<file path="config.mk">
export PLATFORM = ihp-sg13g2
export DESIGN_NAME = sync_fifo_flags_flat
export DESIGN_NICKNAME = d
export VERILOG_FILES = /design/src/rtl/sync_fifo_flags_if.sv /design/src/rtl/sync_fifo_flags.sv /design/src/flat_wrapper.sv
export SDC_FILE = /design/constraint.sdc
export NUM_CORES = 1
export LEC_CHECK = 0
export BUFFER_PORTS_ARGS = -buffer_cell sg13g2_buf_2
export CORE_MARGIN = 24
export CORE_UTILIZATION = 43
export CTS_BUF_LIST = sg13g2_buf_16
export DETAILED_ROUTE_END_ITERATION = 6
export HOLD_SLACK_MARGIN = 0.03
export MAX_ROUTING_LAYER = Metal4
export PLACE_DENSITY_LB_ADDON = 0.05
export SLEW_MARGIN = 5
export SYNTH_ARGS = -nofsm -noshare
export SYNTH_HDL_FRONTEND = slang
export SYNTH_SLANG_ARGS = --single-unit
</file>
<file path="constraint.sdc">
create_clock -name clk -period 3 [get_ports clk]
set_input_delay 0.3 -clock clk [delete_from_list [all_inputs] [get_ports clk]]
set_output_delay 0.3 -clock clk [all_outputs]
set_load 0.05 [all_outputs]
</file>
<file path="src/rtl/sync_fifo_flags_if.sv">
// sync_fifo_flags_if: write/read/status bundle for the single-clock flagged FIFO
//   master: drives wr_en, wr_data, rd_en, clr_err; observes all status/read outputs
//   slave : the FIFO side, mirror of master
interface sync_fifo_flags_if #(
    parameter int DATA_LEN = 8,
    parameter int ADDR_LEN = 5
);
    logic                wr_en;
    logic [DATA_LEN-1:0] wr_data;
    logic                rd_en;
    logic                clr_err;
    logic [DATA_LEN-1:0] rd_data;
    logic                rd_valid;
    logic                wr_full;
    logic                rd_empty;
    logic                almost_full;
    logic                almost_empty;
    logic [ADDR_LEN:0]   count;
    logic                overflow;
    logic                underflow;

    modport master (
        output wr_en, wr_data, rd_en, clr_err,
        input  rd_data, rd_valid, wr_full, rd_empty, almost_full, almost_empty,
               count, overflow, underflow
    );

    modport slave (
        input  wr_en, wr_data, rd_en, clr_err,
        output rd_data, rd_valid, wr_full, rd_empty, almost_full, almost_empty,
               count, overflow, underflow
    );
endinterface

</file>
<file path="src/rtl/sync_fifo_flags.sv">
// sync_fifo_flags: single-clock FIFO with occupancy count, almost flags, sticky errors, optional FWFT
//   clk : rising-edge clock
//   rst : asynchronous active-high reset
//   bus : sync_fifo_flags_if.slave (wr_en/wr_data/rd_en/clr_err in; rd_data/rd_valid,
//         wr_full/rd_empty, almost_full/almost_empty, count, overflow/underflow out)
module sync_fifo_flags #(
    parameter int DATA_LEN   = 8,
    parameter int ADDR_LEN   = 5,
    parameter bit FWFT       = 1'b0,
    parameter int AFULL_THR  = 2**ADDR_LEN - 2,
    parameter int AEMPTY_THR = 2
) (
    input logic              clk,
    input logic              rst,
    sync_fifo_flags_if.slave bus
);
    localparam int DEPTH = 2**ADDR_LEN;
    localparam logic [ADDR_LEN:0] ONE = (ADDR_LEN+1)'(1);
    localparam logic [ADDR_LEN:0] AF  = (ADDR_LEN+1)'(AFULL_THR);
    localparam logic [ADDR_LEN:0] AE  = (ADDR_LEN+1)'(AEMPTY_THR);

    generate
        if (AFULL_THR <= 0 || AFULL_THR > DEPTH) begin : g_bad_afull
            $error("sync_fifo_flags: AFULL_THR must satisfy 0 < AFULL_THR <= DEPTH");
        end
        if (AEMPTY_THR < 0 || AEMPTY_THR >= DEPTH) begin : g_bad_aempty
            $error("sync_fifo_flags: AEMPTY_THR must satisfy 0 <= AEMPTY_THR < DEPTH");
        end
    endgenerate

    logic [DATA_LEN-1:0] mem [DEPTH];
    logic [ADDR_LEN:0]   wr_ptr, rd_ptr, cnt, cnt_nxt;
    logic                full, empty, afull, aempty, ovf, udf;
    logic                wr_ok, rd_ok;
    logic [ADDR_LEN-1:0] waddr, raddr;

    // acceptance uses the registered flags, so full-and-read still rejects the write
    assign wr_ok   = bus.wr_en && !full;
    assign rd_ok   = bus.rd_en && !empty;
    assign waddr   = wr_ptr[ADDR_LEN-1:0];
    assign raddr   = rd_ptr[ADDR_LEN-1:0];
    assign cnt_nxt = cnt + (wr_ok ? ONE : '0) - (rd_ok ? ONE : '0);

    always_ff @(posedge clk or posedge rst) begin
        if (rst) begin
            wr_ptr <= '0;
            rd_ptr <= '0;
            cnt    <= '0;
            full   <= 1'b0;
            empty  <= 1'b1;
            afull  <= 1'b0;
            aempty <= 1'b1;
            ovf    <= 1'b0;
            udf    <= 1'b0;
        end else begin
            if (wr_ok) wr_ptr <= wr_ptr + ONE;
            if (rd_ok) rd_ptr <= rd_ptr + ONE;
            cnt    <= cnt_nxt;
            // flags follow the next count so they line up with count every cycle
            full   <= cnt_nxt[ADDR_LEN];
            empty  <= cnt_nxt == '0;
            afull  <= cnt_nxt >= AF;
            aempty <= cnt_nxt <= AE;
            // set has priority over clear
            ovf    <= (bus.wr_en && full) || (ovf && !bus.clr_err);
            udf    <= (bus.rd_en && empty) || (udf && !bus.clr_err);
        end
    end

    always_ff @(posedge clk) begin
        if (wr_ok) mem[waddr] <= bus.wr_data;
    end

    generate
        if (FWFT) begin : g_fwft
            // head entry is shown combinationally; masked while empty so stale data never leaks
            assign bus.rd_data  = empty ? '0 : mem[raddr];
            assign bus.rd_valid = !empty;
        end else begin : g_std
            logic [DATA_LEN-1:0] rd_q;
            logic                rd_v;
            always_ff @(posedge clk or posedge rst) begin
                if (rst) begin
                    rd_q <= '0;
                    rd_v <= 1'b0;
                end else begin
                    rd_v <= rd_ok;
                    if (rd_ok) rd_q <= mem[raddr];
                end
            end
            assign bus.rd_data  = rd_q;
            assign bus.rd_valid = rd_v;
        end
    endgenerate

    assign bus.count        = cnt;
    assign bus.wr_full      = full;
    assign bus.rd_empty     = empty;
    assign bus.almost_full  = afull;
    assign bus.almost_empty = aempty;
    assign bus.overflow     = ovf;
    assign bus.underflow    = udf;
endmodule
</file>
<file path="src/flat_wrapper.sv">
// flat-port wrapper written by rule: the top's interface ports become plain ports
module sync_fifo_flags_flat 
#(
    parameter int DATA_LEN   = 8,
    parameter int ADDR_LEN   = 5,
    parameter bit FWFT       = 1'b0,
    parameter int AFULL_THR  = 2**ADDR_LEN - 2,
    parameter int AEMPTY_THR = 2
)
  (clk, rst, bus_wr_en, bus_wr_data, bus_rd_en, bus_clr_err, bus_rd_data, bus_rd_valid, bus_wr_full, bus_rd_empty, bus_almost_full, bus_almost_empty, bus_count, bus_overflow, bus_underflow);
  sync_fifo_flags_if #(.DATA_LEN(DATA_LEN), .ADDR_LEN(ADDR_LEN)) bus_i ();
  input logic clk;
  input logic rst;
  input wire logic [$bits(bus_i.wr_en)-1:0] bus_wr_en;
  input wire logic [$bits(bus_i.wr_data)-1:0] bus_wr_data;
  input wire logic [$bits(bus_i.rd_en)-1:0] bus_rd_en;
  input wire logic [$bits(bus_i.clr_err)-1:0] bus_clr_err;
  output wire logic [$bits(bus_i.rd_data)-1:0] bus_rd_data;
  output wire logic [$bits(bus_i.rd_valid)-1:0] bus_rd_valid;
  output wire logic [$bits(bus_i.wr_full)-1:0] bus_wr_full;
  output wire logic [$bits(bus_i.rd_empty)-1:0] bus_rd_empty;
  output wire logic [$bits(bus_i.almost_full)-1:0] bus_almost_full;
  output wire logic [$bits(bus_i.almost_empty)-1:0] bus_almost_empty;
  output wire logic [$bits(bus_i.count)-1:0] bus_count;
  output wire logic [$bits(bus_i.overflow)-1:0] bus_overflow;
  output wire logic [$bits(bus_i.underflow)-1:0] bus_underflow;
  assign bus_i.wr_en = bus_wr_en;
  assign bus_i.wr_data = bus_wr_data;
  assign bus_i.rd_en = bus_rd_en;
  assign bus_i.clr_err = bus_clr_err;
  assign bus_rd_data = bus_i.rd_data;
  assign bus_rd_valid = bus_i.rd_valid;
  assign bus_wr_full = bus_i.wr_full;
  assign bus_rd_empty = bus_i.rd_empty;
  assign bus_almost_full = bus_i.almost_full;
  assign bus_almost_empty = bus_i.almost_empty;
  assign bus_count = bus_i.count;
  assign bus_overflow = bus_i.overflow;
  assign bus_underflow = bus_i.underflow;
  sync_fifo_flags #(.DATA_LEN(DATA_LEN), .ADDR_LEN(ADDR_LEN), .FWFT(FWFT), .AFULL_THR(AFULL_THR), .AEMPTY_THR(AEMPTY_THR)) u_core (.clk(clk), .rst(rst), .bus(bus_i));
endmodule
</file>
# [Yosys cells after proc, flatten, opt, wreduce, memory -nomap -nowiden]
# Memories as Yosys holds them, arrays and structs flattened. A register that Yosys moved wholly into a read port is not among the register bits.
# Index checks and enable logic that the tools add are counted.
[word_totals] reg_bits=25 ramBits=256 input_bits=13 out_inout_bits=21 word_cells=33 mem_count=1
[op_classes] addsub=4 magnitude_cmp=2 muxes=4 n_reduce_logical=12
[mem_list] memory="u_core.mem" depth=32 width=8 read_ports=1 rd_clocked_by_memory_dff=1 wr=1 line="sync_fifo_flags.sv:31" text="logic [DATA_LEN-1:0] mem [DEPTH];"
[ops] op="adder 6 x 1 -> 6 bit (second input constant)" n=2
[ops] op="adder 6 bit" n=1
[ops] op=">= comparator 6 x 5 -> 1 bit (second input constant)" n=1
[ops] op="less-or-equal comparator 6 x 2 -> 1 bit (second input constant)" n=1
[ops] op="logical AND 1 bit" n=6
[ops] op="zero test 6 bit" n=1
[ops] op="subtractor 6 bit" n=1
[ops] op="2-to-1 mux 1 bit" n=4
[ops] op="zero test 1 bit" n=3
[ops] op="logical OR 1 bit" n=2

# [Longest topological paths before layout]
# Gate-level depths: netlist (run 1).
[depth] ltp_word=6 ltp_mapped=9 mapped_depth_nobuf=7

# [Least setup slack after synthesis (run 1)]
# Ideal clock, no wire load.
[synth_path] kind="register to register" from="register, netlist name u_core.bus.count[5]" to="memory u_core.mem[0][0]" setup_time_ns=0.122 arrival_ns=1.182 required_time_ns=2.878 setup_slack_ns=1.695 stages_incl_launch_ff=9 path_buffers=3 synth_period_minus_slack_ns=1.305 path_cell_list="dfrbpq_1 -> nand2b_2 -> buf_8 -> nor2_2 -> nand2b_2 -> buf_4 -> nor4_2 -> buf_4 -> mux2_1"
[synth_lines] element="to (decl)" line="sync_fifo_flags.sv:31"

==> results of run 1 <==
==> synth_stat cells <==
cell type  number  share of area, %
a221oi_1        2              0.12
nand2_2         4              0.18
and2_1          3              0.11
buf_8           7              0.66
buf_2          54               2.0
a21o_1          1             0.051
dfrbpq_1      286                56
nand3_1        10              0.36
nor2_2          1             0.044
nor3_1          3              0.11
a22oi_1        58               2.5
or4_1           2              0.12
inv_1           9              0.20
nor4_1          8              0.35
or2_1           5              0.18
nand2b_1      121               4.4
or3_1           2              0.10
o21ai_1       124               4.5
nor2b_1         8              0.29
xnor2_1        13              0.76
nor2b_2         1             0.051
nand3b_1        3              0.15
tiehi           1             0.029
buf_1          47               1.4
xor2_1          2              0.12
a21oi_1        29               1.1
nand4_1         6              0.26
nand2b_2        2              0.12
nor4_2          3              0.26
or3_2           1             0.058
mux2_1        266                19
nor2_1         27              0.79
nand2_1        14              0.41
mux4_1          8               1.2
inv_2           1             0.029
buf_4          21               1.2
==> sequential cells by signal (all words and copies together) (netlist names) <==
name and count:
u_core.rd_ptr 5, u_core.bus.rd_data 8, u_core.bus.overflow 1, u_core.bus.count 6, u_core.bus.rd_valid 1, u_core.bus.almost_empty 1, u_core.wr_ptr 5, u_core.bus.almost_full 1
u_core.mem 256, u_core.bus.rd_empty 1, u_core.bus.underflow 1
==> metrics by stage <==
stage          instances  hold slack [ns]  util, %
2_1_floorplan       1408            0.297        -
3_3_place_gp        1416            0.290     47.1
3_5_place_dp        1416            0.294     47.1
4_1_cts             1466            0.210     51.0
5_1_grt             1466            0.215     51.0
6_report            1466            0.257     51.0
==> logic make-up after synthesis <==
kind of cell | Yosys count | synth area share [%]
DFF | 286 | 56.4
xor gates and xnor gates | 15 | 0.876
other | 1 | 0.0292
buffers and inverters | 139 | 5.46
AOI/OAI and AO/OA | 214 | 8.28
muxes | 274 | 20.6
and+or+nand+nor | 224 | 8.36
==> worst max-delay path: stages (launching register included) <==
cell and delay, ns:
dfrbpq_1 0.19, buf_1 0.14, nor2_1 0.37, buf_1 0.26, buf_1 0.28, a22oi_1 0.15, a21oi_1 0.22, nor4_1 0.11
mux2_1 0.12
==> layout make-up <==
cell class / count / area, um^2 / area share, %
Sequential cell: 286 / 14000 / 48.8
Multi-Input combinational cell: 727 / 9490 / 33.1
Clock buffer: 49 / 2220 / 7.74
Tie cell: 256 / 1860 / 6.47
Timing Repair Buffer: 137 / 1060 / 3.69
Inverter: 10 / 56.2 / 0.196
Clock inverter: 1 / 7.26 / 0.0253
==> worst paths after layout <==
check | startpoint | end | slack, ns | cells past startpoint
max | u_core.rd_ptr[0] | u_core.bus.rd_data[6] | 1.05 | 8
min | bus_wr_en | u_core.bus.overflow | 0.26 | 3
max reg2reg | u_core.rd_ptr[0] | u_core.bus.rd_data[6] | 1.05 | 8
min reg2reg | u_core.bus.overflow | u_core.bus.overflow | 0.30 | 2
max in group asynchronous | rst | u_core.bus.rd_data[3] | 1.95 | 4
min in group asynchronous | rst | u_core.rd_ptr[2] | 0.39 | 2
==> cells in the final DEF, fill, tap and decap left out, types with 4 or more instances in the layout <==
master / instances
nand4_1: 6
tiehi: 256
a22oi_1: 58
inv_1: 9
nand3_1: 10
buf_1: 102
xnor2_1: 13
nor2_1: 27
nand2b_1: 121
nand2_2: 4
o21ai_1: 124
mux2_1: 266
mux4_1: 8
dfrbpq_1: 286
buf_2: 35
nand2_1: 14
nor2b_1: 8
buf_16: 49
nor4_1: 8
or2_1: 5
a21oi_1: 29
==> where the power goes <==
part           internal, mW  switching, mW  total (mW)
sequential             6.83          0.476        7.31
clock                  2.38           1.16        3.54
combinational          1.60           1.98        3.58
==> layer usage <==
layer,share of wire (%),up-vias,track usage [%]
Metal3,49,92,12.4
Metal1,-,4646,-
Metal5,0,-,-
Metal4,1.7,0,0.177
Metal2,50,4015,15.6
==> flow_summary.ini, run 1 <==
[power]
irDropWorstVdd_mv = 6.70
total_power_mw = 14.4
power.density_nw_per_um2 = 503
p_leak_nw = 1890

[die]
die_h_um = 288
die_w_um = 288
rows = 62
die-area_um2 = 83200
ios = 34
core-area_um2 = 56200
initial_utilization_pct = 44.2
tapCellCount = 0

[placement]
dp_hpwl_um = 34200
dp_slack_ns = 0.977
place.gp.congestion = 0.575
portBuffers = 33
postPlaceCellArea_um2 = 26500

[critical_path]
critical_path.startpoint_type = register
arrival_ns = 2.10
crit_required_ns = 3.14
endpoint_kind = register
crit_fanout = 8
path_class = register to register

[route]
firstDrtPassIters = 4
via_per_inst = 5.97
via_count = 8753
metal4WireLength_um = 782
drt_wl_total_um = 45500
drc = 0
wirelength_metal2_um = 22500
wl_per_cell_um = 31.0
wl_metal3_um = 22100
initialDrtViolationCount = 322
ant_nets = 0

[flow_run]
max_cap_violations = 0

[layout]
drive_gt1_share_pct = 6.68
fill_cells = 3072
nNetsFinal = 1476
antenna_cells = 0
synthToLayoutAreaGrowth_pct = 15.4
fin_area_um2 = 28700

[sta]
rsz0062_at_grt = false
hold_viol_final = 0
drv_fanout = 0
tns_ns = 0
post-route-worst-setup-slack_ns = 1.05
period_needed_ns = 1.95
worstMarginPinSlew_ns = 0.647
fmax_mhz = 512
fin_skew_ns = 0.00579
drv_slew = 0
min_period_over_period_pct = 65.2
setup_viol = 0
relSlewSlack_pct = 74.2

[clock_network]
cts_buffers = 45
clockBufferDepth = 3
clock_sinks = 286
postCtsSetupRepairBufs = 0
h-tree-depth = 3
cts.root.buffer_cell = buf_16
cts_tree = done
clock_latency_ns = 0.26
cts_resized = 0
clk_pin_slew_ns = 0.02
ctsHoldBuffers = 0

[outcome]
status = finished, final reports clean

[logic_synthesis]
ys.warnings.count = 1
syn_area_um2 = 24900
synth_cells = 1153
yosys.cell_types.count = 36
ys_seq_elements = 286
yosysSeqAreaShare_pct = 56.4
synth_area_per_cell_um2 = 21.6

[global_routing]
grt_util_all_layers_pct = 9.64
grt_max_degree = 9
overflow = 0
antenna_found_initial = 0
grt_pass1_wl_um = 67300
grt_pass1_vias = 9362

[hold_path]
hold_class = input port to register
Power figures use the tool's default switching activity.
==> inputs of run 2 (changes only) <==
- clock period: 3 -> 2 ns (I/O delays scaled with it)
==> run 2 against run 1 <==
Compared with the run above: sequential power up 50%; global-route usage is 0.21 points higher; clock-buffer cell count unchanged; setup slack worse by 0.68 ns; core utilization grew 0.79 points; critical path type unchanged.
==> flow_summary.ini, run 2 (synthesized netlist as in run 1, its figures left out) <==
[layout]
mostFrequentLayoutCells = 286 x dfrbpq_1, 266 x mux2_1, 256 x tiehi, 132 x buf_1, 124 x o21ai_1
antenna_cells = 0
fill_cells = 3056
mostFrequentLayoutCell = dfrbpq_1
synthToLayoutAreaGrowth_pct = 17.2
fin_area_um2 = 29100
nNetsFinal = 1523
drive_gt1_share_pct = 7.60
regMostFlops = u_core.mem
largest_reg_flops = 256

[clock_network]
ctsHoldBuffers = 0
cts_tree = done
clk_pin_slew_ns = 0.02
clockBufferDepth = 3
clock_latency_ns = 0.26
postCtsSetupRepairBufs = 0
cts.root.buffer_cell = buf_16
h-tree-depth = 3
clock_sinks = 286
cts_resized = 0
cts_buffers = 45

[critical_path]
ff2ff_path_depth = 9
r2r-start = u_core.rd_ptr[1]
worstSetupStartpoint = u_core.rd_ptr[1]
crit_path_frequent_cell = buf_8
path_depth = 9
arrival_ns = 1.78
critical_path.startpoint_type = register
path_class = register to register
path_cells = buf_8 -> buf_8 -> buf_2 -> buf_1 -> o21ai_1 -> a22oi_1 -> a21oi_1 -> nor4_1 -> mux2_1
crit_required_ns = 2.15
path_delay_family = buffers and inverters
r2r_slack_ns = 0.37
path_buf_inv = 4
endpoint_kind = register
critPathMaxStageDelay_ns = 0.31
reg2reg_to = u_core.bus.rd_data[0]
slowest_stage = dfrbpq_1
crit_fanout = 8
endpoint = u_core.bus.rd_data[0]

[global_routing]
grt_pass1_vias = 9607
grt_pass1_wl_um = 68900
overflow = 0
grt_util_all_layers_pct = 9.84
grt_max_degree = 9
antenna_found_initial = 0

[sta]
setup_viol = 0
relSlewSlack_pct = 84.2
drv_fanout = 0
tns_ns = 0
drv_slew = 0
period_needed_ns = 1.63
min_period_over_period_pct = 81.7
fin_skew_ns = 0.00559
rsz0062_at_grt = false
hold_ws_ns = 0.147
hold_viol_final = 0
worstMarginPinSlew_ns = 0.397
fmax_mhz = 612

[placement]
portBuffers = 33
place.gp.congestion = 0.572
postPlaceCellArea_um2 = 26900
dp_hpwl_um = 34600

[die]
initial_utilization_pct = 44.2
die-area_um2 = 83200
die_h_um = 288
core-area_um2 = 56200
rows = 62
ios = 34
die_w_um = 288
tapCellCount = 0

[route]
via_count = 8874
ant_nets = 0
via_per_inst = 5.87
wl_per_cell_um = 30.6
drt_wl_total_um = 46300
drc = 0
initialDrtViolationCount = 396
firstDrtPassIters = 4

[hold_path]
hold_class = input port to register

[outcome]
status = finished, final reports clean

[power]
power.density_nw_per_um2 = 747
irDropWorstVdd_mv = 7.40
p_leak_nw = 1870

[flow_run]
max_cap_violations = 0
-- run 2: cell count changes in the layout (fill, tap and decap cells not counted) --
cell   previous run  this run
buf_8             0         5
buf_1           102       132
buf_2            35        47
-- run 2: worst min path at each step --
stage                              startpoint                    to  slack, ns  cells after the start
after global routing              bus_clr_err  u_core.bus.underflow       0.12                      3
after detailed placement  u_core.bus.overflow   u_core.bus.overflow       0.29                      2
after global placement    u_core.bus.overflow   u_core.bus.overflow       0.29                      2
final                          bus_wr_data[5]     u_core.mem[26][5]       0.15                      2
after floorplan             u_core.mem[11][0]     u_core.mem[11][0]       0.30                      1
after CTS                           bus_wr_en   u_core.bus.overflow       0.11                      3
-- run 2: cell type report --
cell class	instances	area (um^2)	area share [%]
sequential	286	14000	48.1
inverter	10	56.2	0.193
timing repair buffer	184	1500	5.15
clock buffer	49	2220	7.63
tie	256	1860	6.37
multi-input combinational	727	9490	32.6
clock inverter	1	7.26	0.0249
-- run 2: per-layer routing --
layer / global-route usage [%] / wire length, um / up-vias / part of all wire (%)
Metal4: 0.0303 / 628 / 0 / 1.4
Metal2: 16.2 / 23600 / 4047 / 51
Metal3: 12.6 / 22100 / 97 / 48
Metal5: - / 0 / - / 0
Metal1: - / - / 4730 / -
-- run 2: power breakdown --
| part | internal [mW] | switching [mW] |
|---|---|---|
| Clock | 3.56 | 1.76 |
| Sequential | 10.3 | 0.728 |
| Combinational | 2.53 | 2.93 |
| Total | 16.3 | 5.42 |
-- run 2: per-stage QoR --
| step | power [mW] | utilization [%] | std cells | worst slack [ns] |
|---|---|---|---|---|
| detailed placement | 16.5 | 47.9 | 1463 | 0.341 |
| global placement | 16.5 | 47.9 | 1463 | 0.310 |
| finish | 21.8 | 51.8 | 1513 | 0.366 |
| floorplan | 15.0 | - | 1408 | 0.695 |
| global route | 22.8 | 51.8 | 1513 | 0.227 |
| CTS | 21.9 | 51.8 | 1513 | 0.353 |
==> inputs of run 3 (changes only) <==
- clock period: 2 -> 1.6 ns (I/O delays scaled with it)
==> run 3 against run 2 <==
Compared with the run above: die area unchanged; core utilization increased by 0.44 points; power increased by 26%; flip-flop and latch count unchanged; clock power increased by 25%; non-clock buffer count increased by 18; sequential share of layout area decreased by 0.40 points; largest power group unchanged.
==> flow_summary.ini, run 3 (synthesized netlist as in run 1, its figures left out) <==
[placement]
portBuffers = 33
dp_hpwl_um = 36600
dp.cells = 1481
place.gp.congestion = 0.575

[layout]
synthToLayoutAreaGrowth_pct = 18.2
stdcell_count = 1531
drive_gt1_share_pct = 10.9
regMostFlops = u_core.mem
mostFrequentLayoutCells = 285 x dfrbpq_1, 266 x mux2_1, 256 x tiehi, 124 x o21ai_1, 121 x nand2b_1
mostFrequentLayoutCell = dfrbpq_1
nNetsFinal = 1541
antenna_cells = 0
largest_reg_flops = 256

[power]
p_sw_mw = 6.97
comb_power_share_pct = 25.6
clkPwrFrac_pct = 24.3
power.density_nw_per_um2 = 936
p_leak_nw = 1870
seqPwrFrac_pct = 50.2
irDropWorstVdd_mv = 16.4
intPower_mw = 20.5
swShare_pct = 25.3

[sta]
tns_ns = 0
relSlewSlack_pct = 88.4
period_needed_ns = 1.50
min_period_over_period_pct = 94.0
worstMarginPinSlew_ns = 0.291
hold_viol_final = 0
fmax_mhz = 665
drv_fanout = 0
rsz0062_at_grt = false
setup_viol = 0
fin_skew_ns = 0.00503
drv_slew = 0

[clock_network]
clock_latency_ns = 0.26
clockBufferDepth = 3
cts_buffers = 45
cts_tree = done
clk_pin_slew_ns = 0.03
h-tree-depth = 3
postCtsSetupRepairBufs = 0
clock_sinks = 286
cts.root.buffer_cell = buf_16
ctsHoldBuffers = 0

[global_routing]
grt_util_all_layers_pct = 10.4
antenna_found_initial = 0
grt_pass1_wl_um = 72300
grt_max_degree = 9
grt_pass1_vias = 9679
overflow = 0

[route]
wl_per_cell_um = 32.0
ant_nets = 0
via_count = 9000
drc = 0
firstDrtPassIters = 4
metal4WireLength_um = 650
wirelength_metal2_um = 25200
wl_metal3_um = 23100
drt_wl_total_um = 49000
initialDrtViolationCount = 360
via_per_inst = 5.88

[critical_path]
crit_fanout = 8
ff2ff_path_depth = 7
path_cells = nor2b_1 -> buf_1 -> buf_2 -> a22oi_1 -> a21oi_2 -> nor4_1 -> mux2_1
crit_required_ns = 1.75
r2r_slack_ns = 0.1
endpoint_kind = register
critical_path.startpoint_type = register
path_class = register to register
arrival_ns = 1.65
r2r-start = u_core.rd_ptr[0]
critPathMaxStageDelay_ns = 0.27
slowest_stage = dfrbpq_1
reg2reg_to = u_core.bus.rd_data[1]

[die]
tapCellCount = 0
rows = 62
die-area_um2 = 83200
die_h_um = 288
core-area_um2 = 56200
initial_utilization_pct = 44.2
die_w_um = 288
ios = 34

[hold_path]
worstHoldStart = bus_wr_en
hold_end = u_core.bus.overflow
holdPathStages = 3
hold_class = input port to register

[flow_run]
max_cap_violations = 0

[outcome]
status = finished, final reports clean
==> run 3: worst max-delay path by stage <==
stage / startpoint / end / slack, ns / cells after the start
after floorplan: u_core.bus.count[5] / u_core.mem[0][0] / 0.30 / 8
after detailed placement: u_core.rd_ptr[1] / u_core.bus.rd_data[5] / -0.02 / 8
after global routing: u_core.rd_ptr[1] / u_core.bus.rd_data[0] / 0.003 / 10
after global placement: u_core.rd_ptr[1] / u_core.bus.rd_data[7] / -0.005 / 9
after CTS: u_core.rd_ptr[0] / u_core.bus.rd_data[5] / 0.004 / 7
final: u_core.rd_ptr[0] / u_core.bus.rd_data[1] / 0.1 / 7
==> run 3: metrics by stage <==
stage	utilization [%]	power, mW	hold slack [ns]	instance area (um^2)	setup WS [ns]
finish	52.3	27.5	0.113	29400	0.0959
global route	52.3	28.7	0.0791	29400	0.00344
CTS	52.2	27.5	0.0773	29300	0.00355
detailed placement	48.2	20.8	0.305	27100	-0.0205
global placement	48.2	20.8	0.294	27100	-0.00541
floorplan	-	18.8	0.285	26700	0.295
==> run 3: metal layers <==
metal	vias up	global-route usage (%)	part of all wire, %
Metal1	4767	-	-
Metal3	95	13.1	47
Metal2	4138	17.6	51
Metal5	-	-	0
Metal4	0	0	1.3
==> run 3: area by class of cell <==
| cell class | count | area, um^2 |
|---|---|---|
| fill | 3014 | 26900 |
| sequential | 286 | 14000 |
| multi-input combinational | 727 | 9540 |
| tie | 256 | 1860 |
| clock buffer | 49 | 2220 |
| inverter | 10 | 56.2 |
| timing repair buffer | 202 | 1700 |
| clock inverter | 1 | 7.26 |
==> run 3: repair_timing <==
item,4_1_cts,5_1_grt
setup endpoints to repair,4,7
gates resized for setup,2,9
pin swaps,0,0
==> run 3: power by group through the flow <==
stage / Clock, mW / Sequential, mW / Combinational (mW)
6_report: 6.67 / 13.8 / 7.03
2_1_floorplan: 0 / 13.7 / 5.10
5_1_grt: 7.01 / 14.0 / 7.70
3_3_place_gp: 0 / 13.9 / 6.91
3_5_place_dp: 0 / 13.9 / 6.95
4_1_cts: 6.73 / 13.8 / 6.99
==> run 3: worst max-delay path: cells and delay by family (launching register included) <==
| kind | cells | cell delay (ns) |
|---|---|---|
| buffers and inverters | 2 | 0.42 |
| AND/OR/NAND/NOR | 2 | 0.29 |
| AO/OA/AOI/OAI | 2 | 0.28 |
| flip-flops | 1 | 0.27 |
| multiplexers | 1 | 0.12 |
